===== src/rtl/fft_stage_sched.sv =====
// fft_stage_sched
//   Address and strobe sequencer for an in-place radix-2 DIT FFT whose input
//   samples are already stored in bit-reversed order. One butterfly is issued
//   per cycle. Each stage issues N/2 reads, then idles for D = RAM_LATENCY +
//   BF_LATENCY cycles so that the last write of the stage lands before the
//   first read of the next stage.
//
// Ports
//   aclk      clock, rising edge
//   areset    synchronous reset, active-high
//   start     one-cycle run request, honoured only when idle
//   busy      high from the cycle after an accepted start through the done cycle
//   done      one-cycle pulse after the final write of the last stage
//   stage     current stage index
//   rd_en     read strobe for the sample RAM and twiddle ROM
//   rd_addr0  upper butterfly input address
//   rd_addr1  lower butterfly input address
//   tw_addr   twiddle ROM address (exponent of W_N)
//   bf_valid  butterfly inputs valid this cycle (rd_en delayed RAM_LATENCY)
//   wr_en     write strobe (rd_en delayed D)
//   wr_addr0  write-back address for the upper butterfly output
//   wr_addr1  write-back address for the lower butterfly output
module fft_stage_sched #(
    parameter int LOG2N       = 6,
    parameter int BF_LATENCY  = 4,
    parameter int RAM_LATENCY = 1
) (
    input  logic             aclk,
    input  logic             areset,
    input  logic             start,
    output logic             busy,
    output logic             done,
    output logic [3:0]       stage,
    output logic             rd_en,
    output logic [LOG2N-1:0] rd_addr0,
    output logic [LOG2N-1:0] rd_addr1,
    output logic [LOG2N-2:0] tw_addr,
    output logic             bf_valid,
    output logic             wr_en,
    output logic [LOG2N-1:0] wr_addr0,
    output logic [LOG2N-1:0] wr_addr1
);

    localparam int D  = RAM_LATENCY + BF_LATENCY;
    localparam int KW = LOG2N - 1;
    localparam int CW = $clog2(D + 1);

    localparam logic [KW-1:0]    K_LAST = '1;
    localparam logic [CW-1:0]    C_LAST = CW'(D - 1);
    localparam logic [3:0]       S_LAST = 4'(LOG2N - 1);
    localparam logic [3:0]       TW_SH  = 4'(KW);
    localparam logic [LOG2N-1:0] ONE_A  = LOG2N'(1);
    localparam logic [KW-1:0]    ONE_K  = KW'(1);

    typedef enum logic [1:0] {
        IDLE,
        RUN,
        DRAIN,
        DONE
    } state_t;

    state_t        state, state_n;
    logic [KW-1:0] k, k_n;
    logic [3:0]    s, s_n;
    logic [CW-1:0] cnt, cnt_n;

    // Upper input address: butterfly index k with a zero inserted at bit s.
    function automatic logic [LOG2N-1:0] lo_addr(input logic [KW-1:0] kk,
                                                 input logic [3:0]    ss);
        logic [LOG2N-1:0] kx;
        logic [LOG2N-1:0] mask;
        kx   = {1'b0, kk};
        mask = (ONE_A << ss) - ONE_A;
        return ((kx >> ss) << (ss + 4'd1)) | (kx & mask);
    endfunction

    // Twiddle exponent: position inside the group, scaled to the N-point ROM.
    function automatic logic [KW-1:0] tw_calc(input logic [KW-1:0] kk,
                                              input logic [3:0]    ss);
        logic [KW-1:0] mask;
        mask = (ONE_K << ss) - ONE_K;
        return (kk & mask) << (TW_SH - ss);
    endfunction

    always_comb begin
        state_n = state;
        k_n     = k;
        s_n     = s;
        cnt_n   = cnt;
        case (state)
            IDLE: begin
                k_n = '0;
                s_n = '0;
                if (start) state_n = RUN;
            end
            RUN: begin
                if (k == K_LAST) begin
                    state_n = DRAIN;
                    cnt_n   = '0;
                end else begin
                    k_n = k + 1'b1;
                end
            end
            DRAIN: begin
                if (cnt == C_LAST) begin
                    k_n = '0;
                    if (s == S_LAST) begin
                        state_n = DONE;
                    end else begin
                        state_n = RUN;
                        s_n     = s + 1'b1;
                    end
                end else begin
                    cnt_n = cnt + 1'b1;
                end
            end
            DONE: begin
                state_n = IDLE;
                s_n     = '0;
            end
            default: state_n = IDLE;
        endcase
    end

    logic [LOG2N-1:0] a0_n;
    assign a0_n = lo_addr(k_n, s_n);

    // Outputs are registered from next-state values so they line up with
    // the FSM state of the same cycle.
    always_ff @(posedge aclk) begin
        if (areset) begin
            state    <= IDLE;
            k        <= '0;
            s        <= '0;
            cnt      <= '0;
            busy     <= 1'b0;
            done     <= 1'b0;
            stage    <= '0;
            rd_en    <= 1'b0;
            rd_addr0 <= '0;
            rd_addr1 <= '0;
            tw_addr  <= '0;
        end else begin
            state <= state_n;
            k     <= k_n;
            s     <= s_n;
            cnt   <= cnt_n;
            busy  <= (state_n != IDLE);
            done  <= (state_n == DONE);
            stage <= s_n;
            rd_en <= (state_n == RUN);
            if (state_n == RUN) begin
                rd_addr0 <= a0_n;
                rd_addr1 <= a0_n + (ONE_A << s_n);
                tw_addr  <= tw_calc(k_n, s_n);
            end
        end
    end

    // Issue-to-writeback delay line; cleared on reset so an aborted run
    // leaves no pending writes behind.
    logic             vld_pipe [D];
    logic [LOG2N-1:0] a0_pipe  [D];
    logic [LOG2N-1:0] a1_pipe  [D];

    always_ff @(posedge aclk) begin
        if (areset) begin
            for (int i = 0; i < D; i++) begin
                vld_pipe[i] <= 1'b0;
                a0_pipe[i]  <= '0;
                a1_pipe[i]  <= '0;
            end
        end else begin
            vld_pipe[0] <= rd_en;
            a0_pipe[0]  <= rd_addr0;
            a1_pipe[0]  <= rd_addr1;
            for (int i = 1; i < D; i++) begin
                vld_pipe[i] <= vld_pipe[i-1];
                a0_pipe[i]  <= a0_pipe[i-1];
                a1_pipe[i]  <= a1_pipe[i-1];
            end
        end
    end

    assign bf_valid = vld_pipe[RAM_LATENCY-1];
    assign wr_en    = vld_pipe[D-1];
    assign wr_addr0 = a0_pipe[D-1];
    assign wr_addr1 = a1_pipe[D-1];

endmodule


===== config.mk =====
export PLATFORM = asap7
export DESIGN_NAME = fft_stage_sched
export DESIGN_NICKNAME = d
export VERILOG_FILES = /design/src/rtl/fft_stage_sched.sv
export SDC_FILE = /design/constraint.sdc
export NUM_CORES = 1
export LEC_CHECK = 0
export BUFFER_PORTS_ARGS = -buffer_cell BUFx2_ASAP7_75t_R
export CAP_MARGIN = 25
export CORE_MARGIN = 2
export CORE_UTILIZATION = 59
export CORNER = WC
export CTS_CLUSTER_DIAMETER = 20
export CTS_CLUSTER_SIZE = 20
export DETAILED_ROUTE_END_ITERATION = 8
export PLACE_DENSITY_LB_ADDON = 0.25
export SYNTH_ARGS = -nofsm -noshare
export SYNTH_HDL_FRONTEND = slang
export SYNTH_SLANG_ARGS = --single-unit

===== constraint.sdc =====
# times in ps, capacitances in fF
create_clock -name aclk -period 628 [get_ports aclk]
set_input_delay 62.8 -clock aclk [delete_from_list [all_inputs] [get_ports aclk]]
set_output_delay 62.8 -clock aclk [all_outputs]
set_load 1 [all_outputs]

* After elaboration in Yosys (flattened, before gate mapping)
Memories as Yosys holds them, arrays and structs flattened.
Index checks and enable logic that the tools add are counted.
** Word-level totals
- Logic and storage cells :: 91
- Bits in latches :: 0
- Flip-flop bits (word level) :: 34
- Output and inout port bits :: 38
- RAM bits :: 65
- ROM bits :: 0
- Memories :: 3
** Memory list
- a0_pipe :: depth 5, width 6, read ports 5, clocked after Yosys merged registers in 0, write ports 5, line 163 : logic [LOG2N-1:0] a0_pipe [D];
- a1_pipe :: depth 5, width 6, read ports 5, clocked after Yosys merged registers in 0, write ports 5, line 164 : logic [LOG2N-1:0] a1_pipe [D];
- vld_pipe :: depth 5, width 1, read ports 5, clocked after Yosys merged registers in 0, write ports 5, line 162 : logic vld_pipe [D];
** Operators by class
- $add $sub $neg :: 8
- Bitwise logic cells :: 18
- Divide/modulo/power cells :: 0
- Equality and inequality tests :: 10
- Magnitude comparators :: 0
- Multiplexer cells :: 32
- $mul :: 0
- Reductions and logical operators :: 5
- Shift-type cells :: 5
** Operator list (number)
- 2-to-1 mux 6 bit :: 10
- bitwise OR 1 bit :: 15
- case mux 5 bit (3 select lines) :: 1
- 2-to-1 mux 5 bit :: 2
- adder 4 x 1 -> 4 bit (second input constant) :: 2
- 2-to-1 mux 1 bit :: 8
- 2-to-1 mux 2 bit :: 4
- 2-to-1 mux 4 bit :: 2
- case mux 2 bit (4 select lines) :: 1
- case mux 4 bit (2 select lines) :: 1
- adder 6 bit :: 1
- bitwise AND 5 x 6 -> 6 bit :: 1
- equality test 2 bit (second input constant) :: 3
- 2-to-1 mux 3 bit :: 2
- bitwise OR 6 bit :: 1
- case mux 3 bit (2 select lines) :: 1
- left shift 1 x 4 -> 6 bit (first input constant) :: 1
- left shift 6 x 4 -> 6 bit :: 1
- right shift 5 x 4 -> 6 bit :: 1
- subtractor 6 x 1 -> 6 bit (second input constant) :: 1
- adder 5 x 1 -> 5 bit (second input constant) :: 1
- bitwise AND 5 bit :: 1
- equality test 5 bit (second input constant) :: 1
- left shift 1 x 4 -> 5 bit (first input constant) :: 1
- other kinds (12) :: 15

* Logic depth before layout (Yosys ltp)
Gate-level depths: netlist of run 1.
- Depth after elaboration :: 9
- Depth in mapped cells :: 10
- Gate-level depth less buffers :: 7

* Least setup slack after synthesis of run 1
No wires, ideal clock.
- Path kind :: reg-to-reg
- Start point :: register state[0]
- End point :: register tw_addr[4]
- Buffers on the path :: 2
- Data arrival time :: 469.6 ps
- Cell stages (with the launch flop) :: 10
- Slack :: 130.9 ps
- Clock period less this slack :: 497.1 ps
- Setup time :: 27.6 ps
- Cells stage by stage :: DFFHQNx1 -> INVx1 -> NAND2x1 -> OA22x2 -> AND2x2 -> BUFx2 -> AND4x1 -> AO211x2 -> AO32x1 -> BUFx2
** On the way
- Cells in the longest elaborated chain, start to end :: 7
** RTL lines
- from (decl) :: line 62 : state_t state, state_n;
- from (signal assigned) :: line 144 : state <= state_n;
- equality test 2 bit or zero test 2 bit (tied branches) :: line 90 : case (state)
- OR reduction 2 bit (no line)
- case mux 4 bit (2 select lines) :: line 90
- left shift 1 x 4 -> 5 bit :: line 81 : mask = (ONE_K << ss) - ONE_K;
- subtractor 5 x 1 -> 5 bit :: line 81
- bitwise AND 5 bit :: line 82 : return (kk & mask) << (TW_SH - ss);
- left shift 5 x 4 -> 5 bit :: line 82
- to (signal assigned) :: line 155 : tw_addr <= tw_calc(k_n, s_n);
- to (decl) :: line 37 : output logic [LOG2N-2:0] tw_addr,
Several ways; a longest one is shown, not always the timed one.
A chain may end at the register's enable or synchronous reset.

* Worst setup path in the final report of run 1
- Start point :: register state[1]
- End point :: register rd_addr0[1]
** On the way
- Cells in the longest elaborated chain, start to end :: 7
** RTL lines
- parallel branches: the longest is 7 deep, another holds adder 4 x 1 -> 4 bit
- to (signal assigned) :: line 153 : rd_addr0 <= a0_n;
- to (decl) :: line 35 : output logic [LOG2N-1:0] rd_addr0,
Several ways; the timed one is not identified.

==> key figures, run 1 <==
Finish
  • Area Growth Syn to Fin: 8.34%
  • Fraction of layout cells with a size suffix above 1: 29.0%
  • Inserted Diodes: 0
  • Area of the multi-input gates: 24.2 um^2
  • Filler instances: 465
  • Sequential cell area: 28.9 um^2
  • Final #Nets: 440

Synth
  • Synth top area cells: DFFHQNx1 50%, NOR2x1 11%, AND2x2 3.5%, INVx1 3.2%, BUFx2 3.1%
  • Yosys Warn Count: 4
  • Synth async-reset ratio: 0%
  • Post-synth top cells: 99 x DFFHQNx1, 72 x NOR2x1, 43 x INVx1
  • Cell with the most instances after synthesis: DFFHQNx1
  • Synth cell types: 38
  • Top cell type's share of synthesized area: 49.6%
  • Syn_nets: 418
  • Synth Register Bits: 99
  • Area leader, netlist: DFFHQNx1
  • Sequential share of the synthesized area: 49.6%
  • Synth Instances: 415
  • Synth Cell Area: 58.2 um^2
  • Syn Area/Cell: 0.140 um^2
  • Dominant synthesized flop cell: DFFHQNx1

Worst setup path
  • Crit-path leading delay family: simple AND/OR/NAND/NOR gates
  • CP max-delay cell: DFFHQNx1
  • Setup Crit Path Kind: flop to flop
  • Number of buffers and inverters on the critical path: 1
  • CP Launch Type: flop
  • Crit-path most repeated cell: OA211x2
  • WP data required: 708 ps
  • CP max FO: 12
  • Data arrival, critical path: 646 ps
  • Setup crit end kind: flop
  • Crit-path cells: INVx3, OA211x2, NAND3x1, NAND2x1, OR4x1, OA211x2, AOI211x1
  • Slowest stage delay, CP: 158 ps

GRT
  • Number of global-route vias before repair: 3126
  • Remaining Overflow, GRT: 0
  • Pin count of the biggest net entering global routing: 70
  • Tot GR Track Use: 5.80%
  • First-pass GRT wire length: 1490 um

Clocking
  • Post-CTS Resized: 0
  • CTS buffer count: 9
  • CTS Sinks: 99
  • CTS tree: done
  • Clock-pin transition on the worst setup and hold timing paths: 86 ps
  • Clock tree buffer depth: 2
  • Clock root buffer: BUFx2
  • Clock Latency Late Sink: 111 ps
  • CTS H-tree lvls: 3

Die
  • Starting Density: 60.9%
  • Top Ports: 41
  • Die outline area: 194 um^2
  • Die width: 13.9 um
  • Die H: 13.9 um
  • CORE AREA: 95.5 um^2
  • FP Rows: 36

Placement
  • Dpl hpwl: 664 um
  • GP Congestion: 0.522
  • Port bufs: 40

STA
  • Hold slack final: 17.4 ps
  • Setup-failing EPs final: 0
  • Minimum clock period: 566 ps
  • Fmax: 1770 MHz
  • Clock skew: 14.7 ps
  • Max-slew headroom: 19.0%
  • RSZ-0062 raised after global routing: false
  • Max Transition Viols Final: 0
  • Slew @ Worst Pin: 259 ps
  • Final period utilization: 90.1%
  • Setup TNS Final: 0 ps
  • Hold Vio Cnt, Final: 0

Routing
  • Remaining antenna violation count after routing: 0
  • Vias/cell: 6.53
  • Routed wire length: 903 um
  • DRC errors left: 0
  • Via count: 3354
  • Wire per inst: 1.76 um
  • Initial drt markers: 89
  • First-pass DRT Iterations: 4

Power
  • P_leak: 741 nW
  • Peak supply drop: 0.00148 V
  • Power per cell area: 3940 nW/um^2

Job
  • Max Cap Viol: 0

Worst hold path
  • Min-Delay Path Class: input pin to flop

Status
  • Status: finished, final reports clean
-- per-layer routing --
layer | wire length, um | global-route usage (%) | vias up
M7 | 0 | 0 | -
M6 | 0 | 0 | 0
M5 | 22 | 1.43 | 0
M4 | 66 | 2.05 | 33
M3 | 467 | 12.2 | 165
M2 | 346 | 12.3 | 1757
M1 | - | - | 1399
-- flip-flops by register name, summed over array words and instances, names as in the netlist --
signal / count
a0_pipe: 30
a1_pipe: 30
busy: 1
cnt: 3
done: 1
k: 5
rd_addr0: 6
rd_addr1: 6
rd_en: 1
s: 4
state: 2
tw_addr: 5
vld_pipe: 5
-- final cells by class --
class	count	share of cell area (%)
clock buffers	9	1.04
clock inverters	7	2.57
inverters	47	3.38
multi-input cells	233	38.3
flip-flops and latches	99	45.8
well taps	72	3.33
repair buffers	47	5.55
-- stage by stage --
step	util, %	cells	area (um^2)	power, mW	setup WS, ps
after floorplan	-	415	58.2	0.173	131
after global placement	63.4	495	60.6	0.175	103
after detailed placement	63.4	495	60.6	0.176	93.1
after CTS	66.0	514	63.0	0.250	70.1
after global routing	66.0	514	63.0	0.255	39.8
final	66.0	514	63.0	0.248	62.0
-- worst register-to-register path, stage delays in order, from the launching register on --
cell and delay (ps):
DFFHQNx1 158, INVx3 53, OA211x2 75, NAND3x1 37, NAND2x1 51, OR4x1 78, OA211x2 63, AOI211x1 24
-- cells by family (layout without fill, tap and decap cells) --
family / after synthesis / in the layout / share of synthesized area (%)
AOI/OAI and AO/OA: 71 / 71 / 15.8
DFF: 99 / 99 / 49.6
and+or+nand+nor: 158 / 158 / 24.6
buffers and inverters: 83 / 110 / 8.84
xor gates and xnor gates: 4 / 4 / 1.10
-- placed cells by master (no fill, tap or decap), types with 9 or more instances in the layout --
| cell | instances |
|---|---|
| NAND2x1 | 12 |
| INVx1 | 43 |
| OR3x1 | 17 |
| OA21x2 | 13 |
| OA211x2 | 9 |
| AO21x1 | 12 |
| DFFHQNx1 | 99 |
| BUFx2 | 54 |
| NOR2x1 | 72 |
| AND2x2 | 23 |
-- path summary, 6_finish.rpt --
| kind | startpoint | endpoint | slack, ps | cells past startpoint |
|---|---|---|---|---|
| setup reg to reg | state[1] | rd_addr0[1] | 62 | 7 |
| hold reg to reg | a1_pipe[0][6] | a1_pipe[0][12] | 54 | 1 |
| setup / recovery | state[1] | rd_addr0[1] | 62 | 7 |
| hold / removal | areset | a1_pipe[0][0] | 17 | 4 |
-- report_power, final --
part	switching, mW	internal, mW	total [mW]
clock network	0.0572	0.0211	0.0783
logic	0.00928	0.00676	0.0165
registers	0.00241	0.151	0.153
-- what timing repair did --
| action | 4_1_cts | 5_1_grt |
|---|---|---|
| hold endpoints to repair | 7 | 0 |
| hold buffers | 3 | 0 |
| setup buffers | 0 | 0 |
No activity file was read; power rests on OpenSTA's default activity.
==> inputs of run 2 (changes only) <==
ABC_AREA = 1   (was default)
==> run 2 against run 1 <==
Cell count up 13%. First-iteration DRC count fell by 65%. Via count is 2.4% higher. Clock power grew 13%. Critical endpoint is now tw_addr[2]. Flip-flop and latch count unchanged. Global-route usage decreased by 0.34 points. Clock-buffer cell count rose by 3. Critical path depth is 6 higher. Register-to-register slack got worse by 40 ps. Final area is 8.2% higher. Combinational power increased by 45%. Highest routed layer unchanged.
==> key figures, run 2 <==
STA
  • Max Transition Viols Final: 0 (unchanged)
  • Setup TNS Final: 0 ps (unchanged)
  • Minimum clock period: 606 ps (+40.2 ps)
  • Hold Vio Cnt, Final: 0 (unchanged)
  • Slew @ Worst Pin: 230 ps (-28.9 ps)
  • Final period utilization: 96.5% (+6.4 points)
  • Setup-failing EPs final: 0 (unchanged)
  • Clock skew: 12.3 ps (-2.40 ps)
  • Fmax: 1650 MHz (-6.6%)
  • RSZ-0062 raised after global routing: false
  • Max-slew headroom: 28.0% (+9.0 points)

Routing
  • Via count: 3434 (+2.4%)
  • Remaining antenna violation count after routing: 0 (unchanged)
  • DR WL M4: 54 um (-18%)
  • Routed wire length: 885 um (-2.0%)
  • DRC errors left: 0 (unchanged)
  • First-pass DRT Iterations: 2 (-2)
  • DR top layer: M5
  • Wire per inst: 1.52 um (-14%)
  • M3 wire len: 446 um (-4.5%)
  • Wl on M2: 369 um (+6.6%)
  • Initial drt markers: 31 (-65%)
  • Vias/cell: 5.89 (-9.7%)

GRT
  • First-pass GRT wire length: 1510 um (+1.3%)
  • Number of global-route vias before repair: 3346 (+7.0%)
  • Pin count of the biggest net entering global routing: 67 (-4.3%)
  • Remaining Overflow, GRT: 0 (unchanged)
  • Tot GR Track Use: 5.46% (-0.34 points)

Placement
  • Port bufs: 40 (unchanged)
  • GP Congestion: 0.532 (+2.1%)
  • Dpl hpwl: 689 um (+3.6%)

Power
  • Power per cell area: 3940 nW/um^2 (+0.11%)
  • P_leak: 817 nW (+10%)
  • Peak supply drop: 0.00199 V (+34%)
  • Tot Pwr: 269 uW (+8.4%)

Worst hold path
  • Min-Delay Path Class: input pin to flop

Worst setup path
  • Worst R2R Start: state[1]
  • Crit-path leading delay family: simple AND/OR/NAND/NOR gates
  • Setup Crit Path Kind: flop to flop
  • R2R depth: 13 (+6)
  • Data arrival, critical path: 684 ps (+38 ps)
  • FF-to-FF End: tw_addr[2]
  • Number of buffers and inverters on the critical path: 2 (+1)
  • Reg-to-reg slack, setup: 22 ps (-40 ps)
  • CP max FO: 11 (-1)
  • Slowest stage delay, CP: 113 ps (-45 ps)
  • WP data required: 706 ps (-2 ps)
  • CP max-delay cell: DFFHQNx1
  • Crit-path cells: INVx2, NAND2x2, AO21x1, AOI21x1, NOR2x2, INVx3, NAND2x1, AND2x2, NAND2x1, NOR2x1, OA21x2, OAI21x1, AOI21x1
  • CP Launch Type: flop
  • Worst Setup EP: tw_addr[2]
  • Critical path depth in cells: 13 (+6)
  • Setup crit end kind: flop
  • CP Launch Point: state[1]

Finish
  • Largest regs: a0_pipe (30), a1_pipe (30)
  • Final core occ: 66.9% (+0.93 points)
  • Area Growth Syn to Fin: 8.96%
  • Commonest cells after routing, fill and taps aside: 102 x NOR2x1, 99 x DFFHQNx1, 64 x INVx1
  • Sequential cell area: 28.9 um^2 (unchanged)
  • Area of the multi-input gates: 27.9 um^2 (+16%)
  • Fraction of layout cells with a size suffix above 1: 22.2% (-6.8 points)
  • Most common library cell in the layout ignoring fill and taps: NOR2x1
  • Filler instances: 547 (+18%)
  • Inserted Diodes: 0 (unchanged)
  • Final #Nets: 507 (+15%)

Clocking
  • CTS buffer count: 9 (unchanged)
  • Clock tree buffer depth: 2 (unchanged)
  • CTS tree: done
  • Clock Latency Late Sink: 105 ps (-6 ps)
  • Clock root buffer: BUFx2
  • CTS H-tree lvls: 3 (unchanged)
  • CTS Sinks: 99 (unchanged)
  • Post-CTS Hold Fix Bufs: 0 (-3)
  • Clock-pin transition on the worst setup and hold timing paths: 78 ps (-8 ps)

Synth
  • Top cell type's share of synthesized area: 46.1% (-3.5 points)
  • Synth Register Bits: 99 (unchanged)
  • Syn Area/Cell: 0.132 um^2 (-6.2%)
  • Post-synth top cells: 102 x NOR2x1, 99 x DFFHQNx1, 64 x INVx1
  • Synth top area cells: DFFHQNx1 46%, NOR2x1 14%, AOI21x1 6.3%, NAND2x1 4.6%, INVx1 4.5%
  • Yosys Warn Count: 4 (unchanged)
  • Dominant synthesized flop cell: DFFHQNx1
  • Synth cell types: 29 (-24%)
  • Cell with the most instances after synthesis: NOR2x1
  • Synth Instances: 476 (+15%)
  • Area leader, netlist: DFFHQNx1
  • Syn_nets: 479 (+15%)
  • Synth Cell Area: 62.6 um^2 (+7.6%)
  • Sequential share of the synthesized area: 46.1% (-3.5 points)
  • Synth async-reset ratio: 0% (unchanged)

Die
  • Die outline area: 205 um^2 (+5.4%)
  • Die width: 14.3 um (+2.7%)
  • Top Ports: 41 (unchanged)
  • Starting Density: 61.4% (+0.51 points)
  • CORE AREA: 102 um^2 (+6.7%)
  • FP Rows: 37 (+2.8%)
  • Die H: 14.3 um (+2.7%)

Status
  • Status: finished, final reports clean

Job
  • Max Cap Viol: 0 (unchanged)
[run 2: changes by cell type after synthesis, sizes merged, moves of 8 or more]
cell,delta
NOR2,+35
AOI21,+31
INV,+27
NAND2,+27
OAI21,+15
OR3,-11
AND2,-10
AO21,+8
OR4,-8
[run 2: worst min-delay path: stages]
cell,delay [ps]
BUFx2,24
NOR2x1,16
OAI22x1,16
AO21x1,32
[run 2: worst min path at each step]
stage | from | endpoint | slack (ps) | cells past startpoint
after floorplan | a0_pipe[0][4] | a0_pipe[0][10] | 72 | 1
final | start | busy | 12 | 4
after global routing | start | state[0] | 4 | 4
after detailed placement | a1_pipe[0][16] | a1_pipe[0][22] | 72 | 1
after CTS | start | busy | 9 | 4
after global placement | a1_pipe[0][3] | a1_pipe[0][9] | 72 | 1
[run 2: metal layers]
layer / track usage [%] / up-vias
M5: 1.30 / 0
M2: 12.0 / 1798
M3: 11.3 / 114
M4: 1.80 / 24
M1: - / 1498
M6: 0 / 0
M7: 0 / -
[run 2: cell type report]
type	count	share of cell area, %
clock inverter	4	1.15
timing repair buffer	47	5.15
sequential	99	42.3
tap	74	3.16
multi-input combinational	273	40.9
clock buffer	12	2.20
inverter	74	5.09
[run 2: repair_timing]
item / 4_1_cts / 5_1_grt
gates resized for setup: 0 / 1
setup buffers: 2 / 1
setup endpoints to repair: 2 / 2
cloned: 0 / 0
[run 2: power by group]
| group | total [mW] | internal, mW | switching, mW |
|---|---|---|---|
| clock | 0.0885 | 0.0383 | 0.0501 |
| sequential | 0.157 | 0.153 | 0.00322 |
| combinational | 0.0239 | 0.00927 | 0.0141 |
[run 2: cell families (layout without fill, tap and decap cells)]
kind of cell           count (synthesis)  in the layout  synth area share (%)
AO/OA/AOI/OAI                         86             86                  14.9
AND/OR/NAND/NOR                      185            185                  29.2
buffers and inverters                104            137                  9.29
XOR/XNOR                               2              2                 0.512
flip-flops                            99             99                  46.1
[run 2: per-stage QoR]
stage | instance area (um^2) | std cells | hold WS, ps | worst slack (ps)
after global routing | 68.2 | 583 | 4.19 | 3.36
final | 68.2 | 583 | 12.3 | 21.8
after detailed placement | 65.7 | 564 | 72.1 | 10.8
after floorplan | 62.6 | 476 | 71.7 | 103
after CTS | 68.1 | 582 | 8.57 | 3.39
after global placement | 65.7 | 564 | 71.7 | 26.3
==> inputs of run 3 (changes only) <==
CORE_UTILIZATION = 54   (was 59)
clock period = 487 ps   (was 628 ps; I/O delays follow)
==> run 3 against run 2 <==
First-iteration DRC count grew 130%. Critical path depth fell by 2. Highest routed layer unchanged. Global-route usage increased by 0.30 points. Core utilization increased by 1.4 points. Flip-flop and latch count stayed put. Clock power increased by 55%. The flow now finishes with violations (negative setup slack). Sequential power up 28%. Die area grew 6.6%. Routed wire length rose by 12%. Clock skew shrank 3.2 ps. Clock-buffer cell count is the same. Total power up 38%.
==> key figures, run 3 (synthesis gave the netlist of run 2 again) <==
Die
  • FP Rows: 39 (+5.4%)
  • CORE AREA: 113 um^2 (+10%)
  • Die H: 14.8 um (+3.3%)
  • Die outline area: 218 um^2 (+6.6%)
  • Top Ports: 41 (unchanged)
  • Die width: 14.8 um (+3.3%)
  • Starting Density: 55.6% (-5.8 points)

Power
  • Power per cell area: 4840 nW/um^2 (+23%)
  • Peak supply drop: 0.00308 V (+55%)
  • Tot Pwr: 372 uW (+38%)
  • P_leak: 1040 nW (+27%)

Worst setup path
  • WP data required: 560 ps (-146 ps)
  • CP max-delay cell: DFFHQNx1
  • Setup Crit Path Kind: flop to flop
  • CP Launch Type: flop
  • Setup crit end kind: flop
  • Data arrival, critical path: 590 ps (-94 ps)
  • Crit-path cells: NAND2x2, NOR3x2, BUFx6f, NAND3x2, BUFx3, NAND2x2, NAND2x2, NOR2x2, OA21x2, OR4x1, AOI21x1
  • Crit-path most repeated cell: NAND2x2
  • Slowest stage delay, CP: 109 ps (-3 ps)
  • CP max FO: 5 (-6)

Clocking
  • CTS Sinks: 99 (unchanged)
  • CTS buffer count: 9 (unchanged)
  • Clock tree buffer depth: 2 (unchanged)
  • Clock root buffer: BUFx4
  • Clock Latency Late Sink: 99 ps (-6 ps)
  • CTS tree: done
  • Clock-pin transition on the worst setup and hold timing paths: 51 ps (-27 ps)
  • CTS H-tree lvls: 3 (unchanged)
  • Post-CTS Hold Fix Bufs: 0 (unchanged)

STA
  • Clock skew: 9.06 ps (-3.20 ps)
  • Hold slack final: 16.8 ps (+4.51 ps)
  • RSZ-0062 raised after global routing: true
  • Hold Vio Cnt, Final: 0 (unchanged)
  • Final period utilization: 106% (+9.6 points)
  • Minimum clock period: 517 ps (-89.3 ps)
  • Max-slew headroom: 41.7% (+14 points)
  • Setup-failing EPs final: 16 (+16)
  • Max Transition Viols Final: 0 (unchanged)
  • Fmax: 1930 MHz (+17%)
  • Final setup margin: -29.9 ps (-51.7 ps)
  • Slew @ Worst Pin: 187 ps (-43.8 ps)

Finish
  • Most common library cell in the layout ignoring fill and taps: BUFx2
  • Area Growth Syn to Fin: 22.9%
  • Inserted Diodes: 0 (unchanged)
  • Final core occ: 68.4% (+1.4 points)
  • Largest regs: a0_pipe (30), a1_pipe (30)
  • Final #Nets: 595 (+17%)
  • Fraction of layout cells with a size suffix above 1: 35.7% (+13 points)
  • Commonest cells after routing, fill and taps aside: 109 x BUFx2, 100 x NOR2x1, 99 x DFFHQNx1

Routing
  • Vias/cell: 5.75 (-2.5%)
  • DRC errors left: 0 (unchanged)
  • Routed wire length: 992 um (+12%)
  • First-pass DRT Iterations: 3 (+1)
  • Via count: 3878 (+13%)
  • Initial drt markers: 71 (+130%)
  • Wire per inst: 1.47 um (-3.2%)
  • Remaining antenna violation count after routing: 0 (unchanged)

Worst hold path
  • Min-Delay Path Class: input pin to flop

GRT
  • First-pass GRT wire length: 1650 um (+9.4%)
  • Pin count of the biggest net entering global routing: 49 (-27%)
  • Tot GR Track Use: 5.76% (+0.30 points)
  • Remaining Overflow, GRT: 0 (unchanged)
  • Number of global-route vias before repair: 3673 (+9.8%)

Status
  • Failing checks: negative setup slack
  • Status: complete, but fails checks

Placement
  • Dpl ws: -28.5 ps (-39.3 ps)
  • GP Congestion: 0.563 (+5.7%)
  • Dpl hpwl: 738 um (+7.1%)
  • Port bufs: 40 (unchanged)

Job
  • Max Cap Viol: 0 (unchanged)
## run 3: worst paths after layout
path,start,endpoint,slack [ps],cells past startpoint
worst min register to register,a1_pipe[0][23],a1_pipe[0][29],66,1
worst max register to register,cnt[0],tw_addr[1],-30,11
worst min-delay path,start,busy,17,4
worst max-delay path,cnt[0],tw_addr[1],-30,11
## run 3: what timing repair did
action,CTS,global route
gates cloned,1,0
endpoints found under the hold margin,0,0
setup buffers,15,8
pin swaps,15,12
resized for setup,11,8
endpoints found under the setup margin,15,17
## run 3: layout make-up
cell class	count	area (um^2)
repair buffers	135	10.9
well taps	78	2.27
fillers	565	35.6
clock inverters	4	0.889
multi-input cells	273	28.5
flip-flops and latches	99	28.9
clock buffers	12	1.91
inverters	74	3.54
## run 3: report_power, final
part	internal (mW)	switching, mW
Clock	0.0672	0.0695
Combinational	0.0143	0.0193
Sequential	0.197	0.00409
Total	0.278	0.0929
## run 3: worst max-delay path, delay by kind of cell, from the launching register on
family	cells	cell delay (ps)
AOI/OAI and AO/OA	2	65
buffers and inverters	2	69
DFF	1	109
and+or+nand+nor	7	244
## run 3: metrics by stage
step | area, um^2 | instances | TNS (ps)
final | 77.0 | 675 | -320
after floorplan | 62.7 | 476 | -465
after detailed placement | 71.5 | 635 | -307
after CTS | 76.0 | 667 | -358
after global routing | 77.0 | 675 | -652
after global placement | 71.5 | 635 | -238
## run 3: routing by layer
layer  wire, um  part of all wire, %  vias to the layer above  global-route usage (%)
M6            0                    0                        0                       0
M4           59                  5.9                       25                    1.75
M5           24                  2.4                        0                    1.55
M7            0                    0                        -                       0
M3          489                   49                      129                    11.5
M2          419                   42                     2051                    13.2
M1            -                    -                     1673                       -
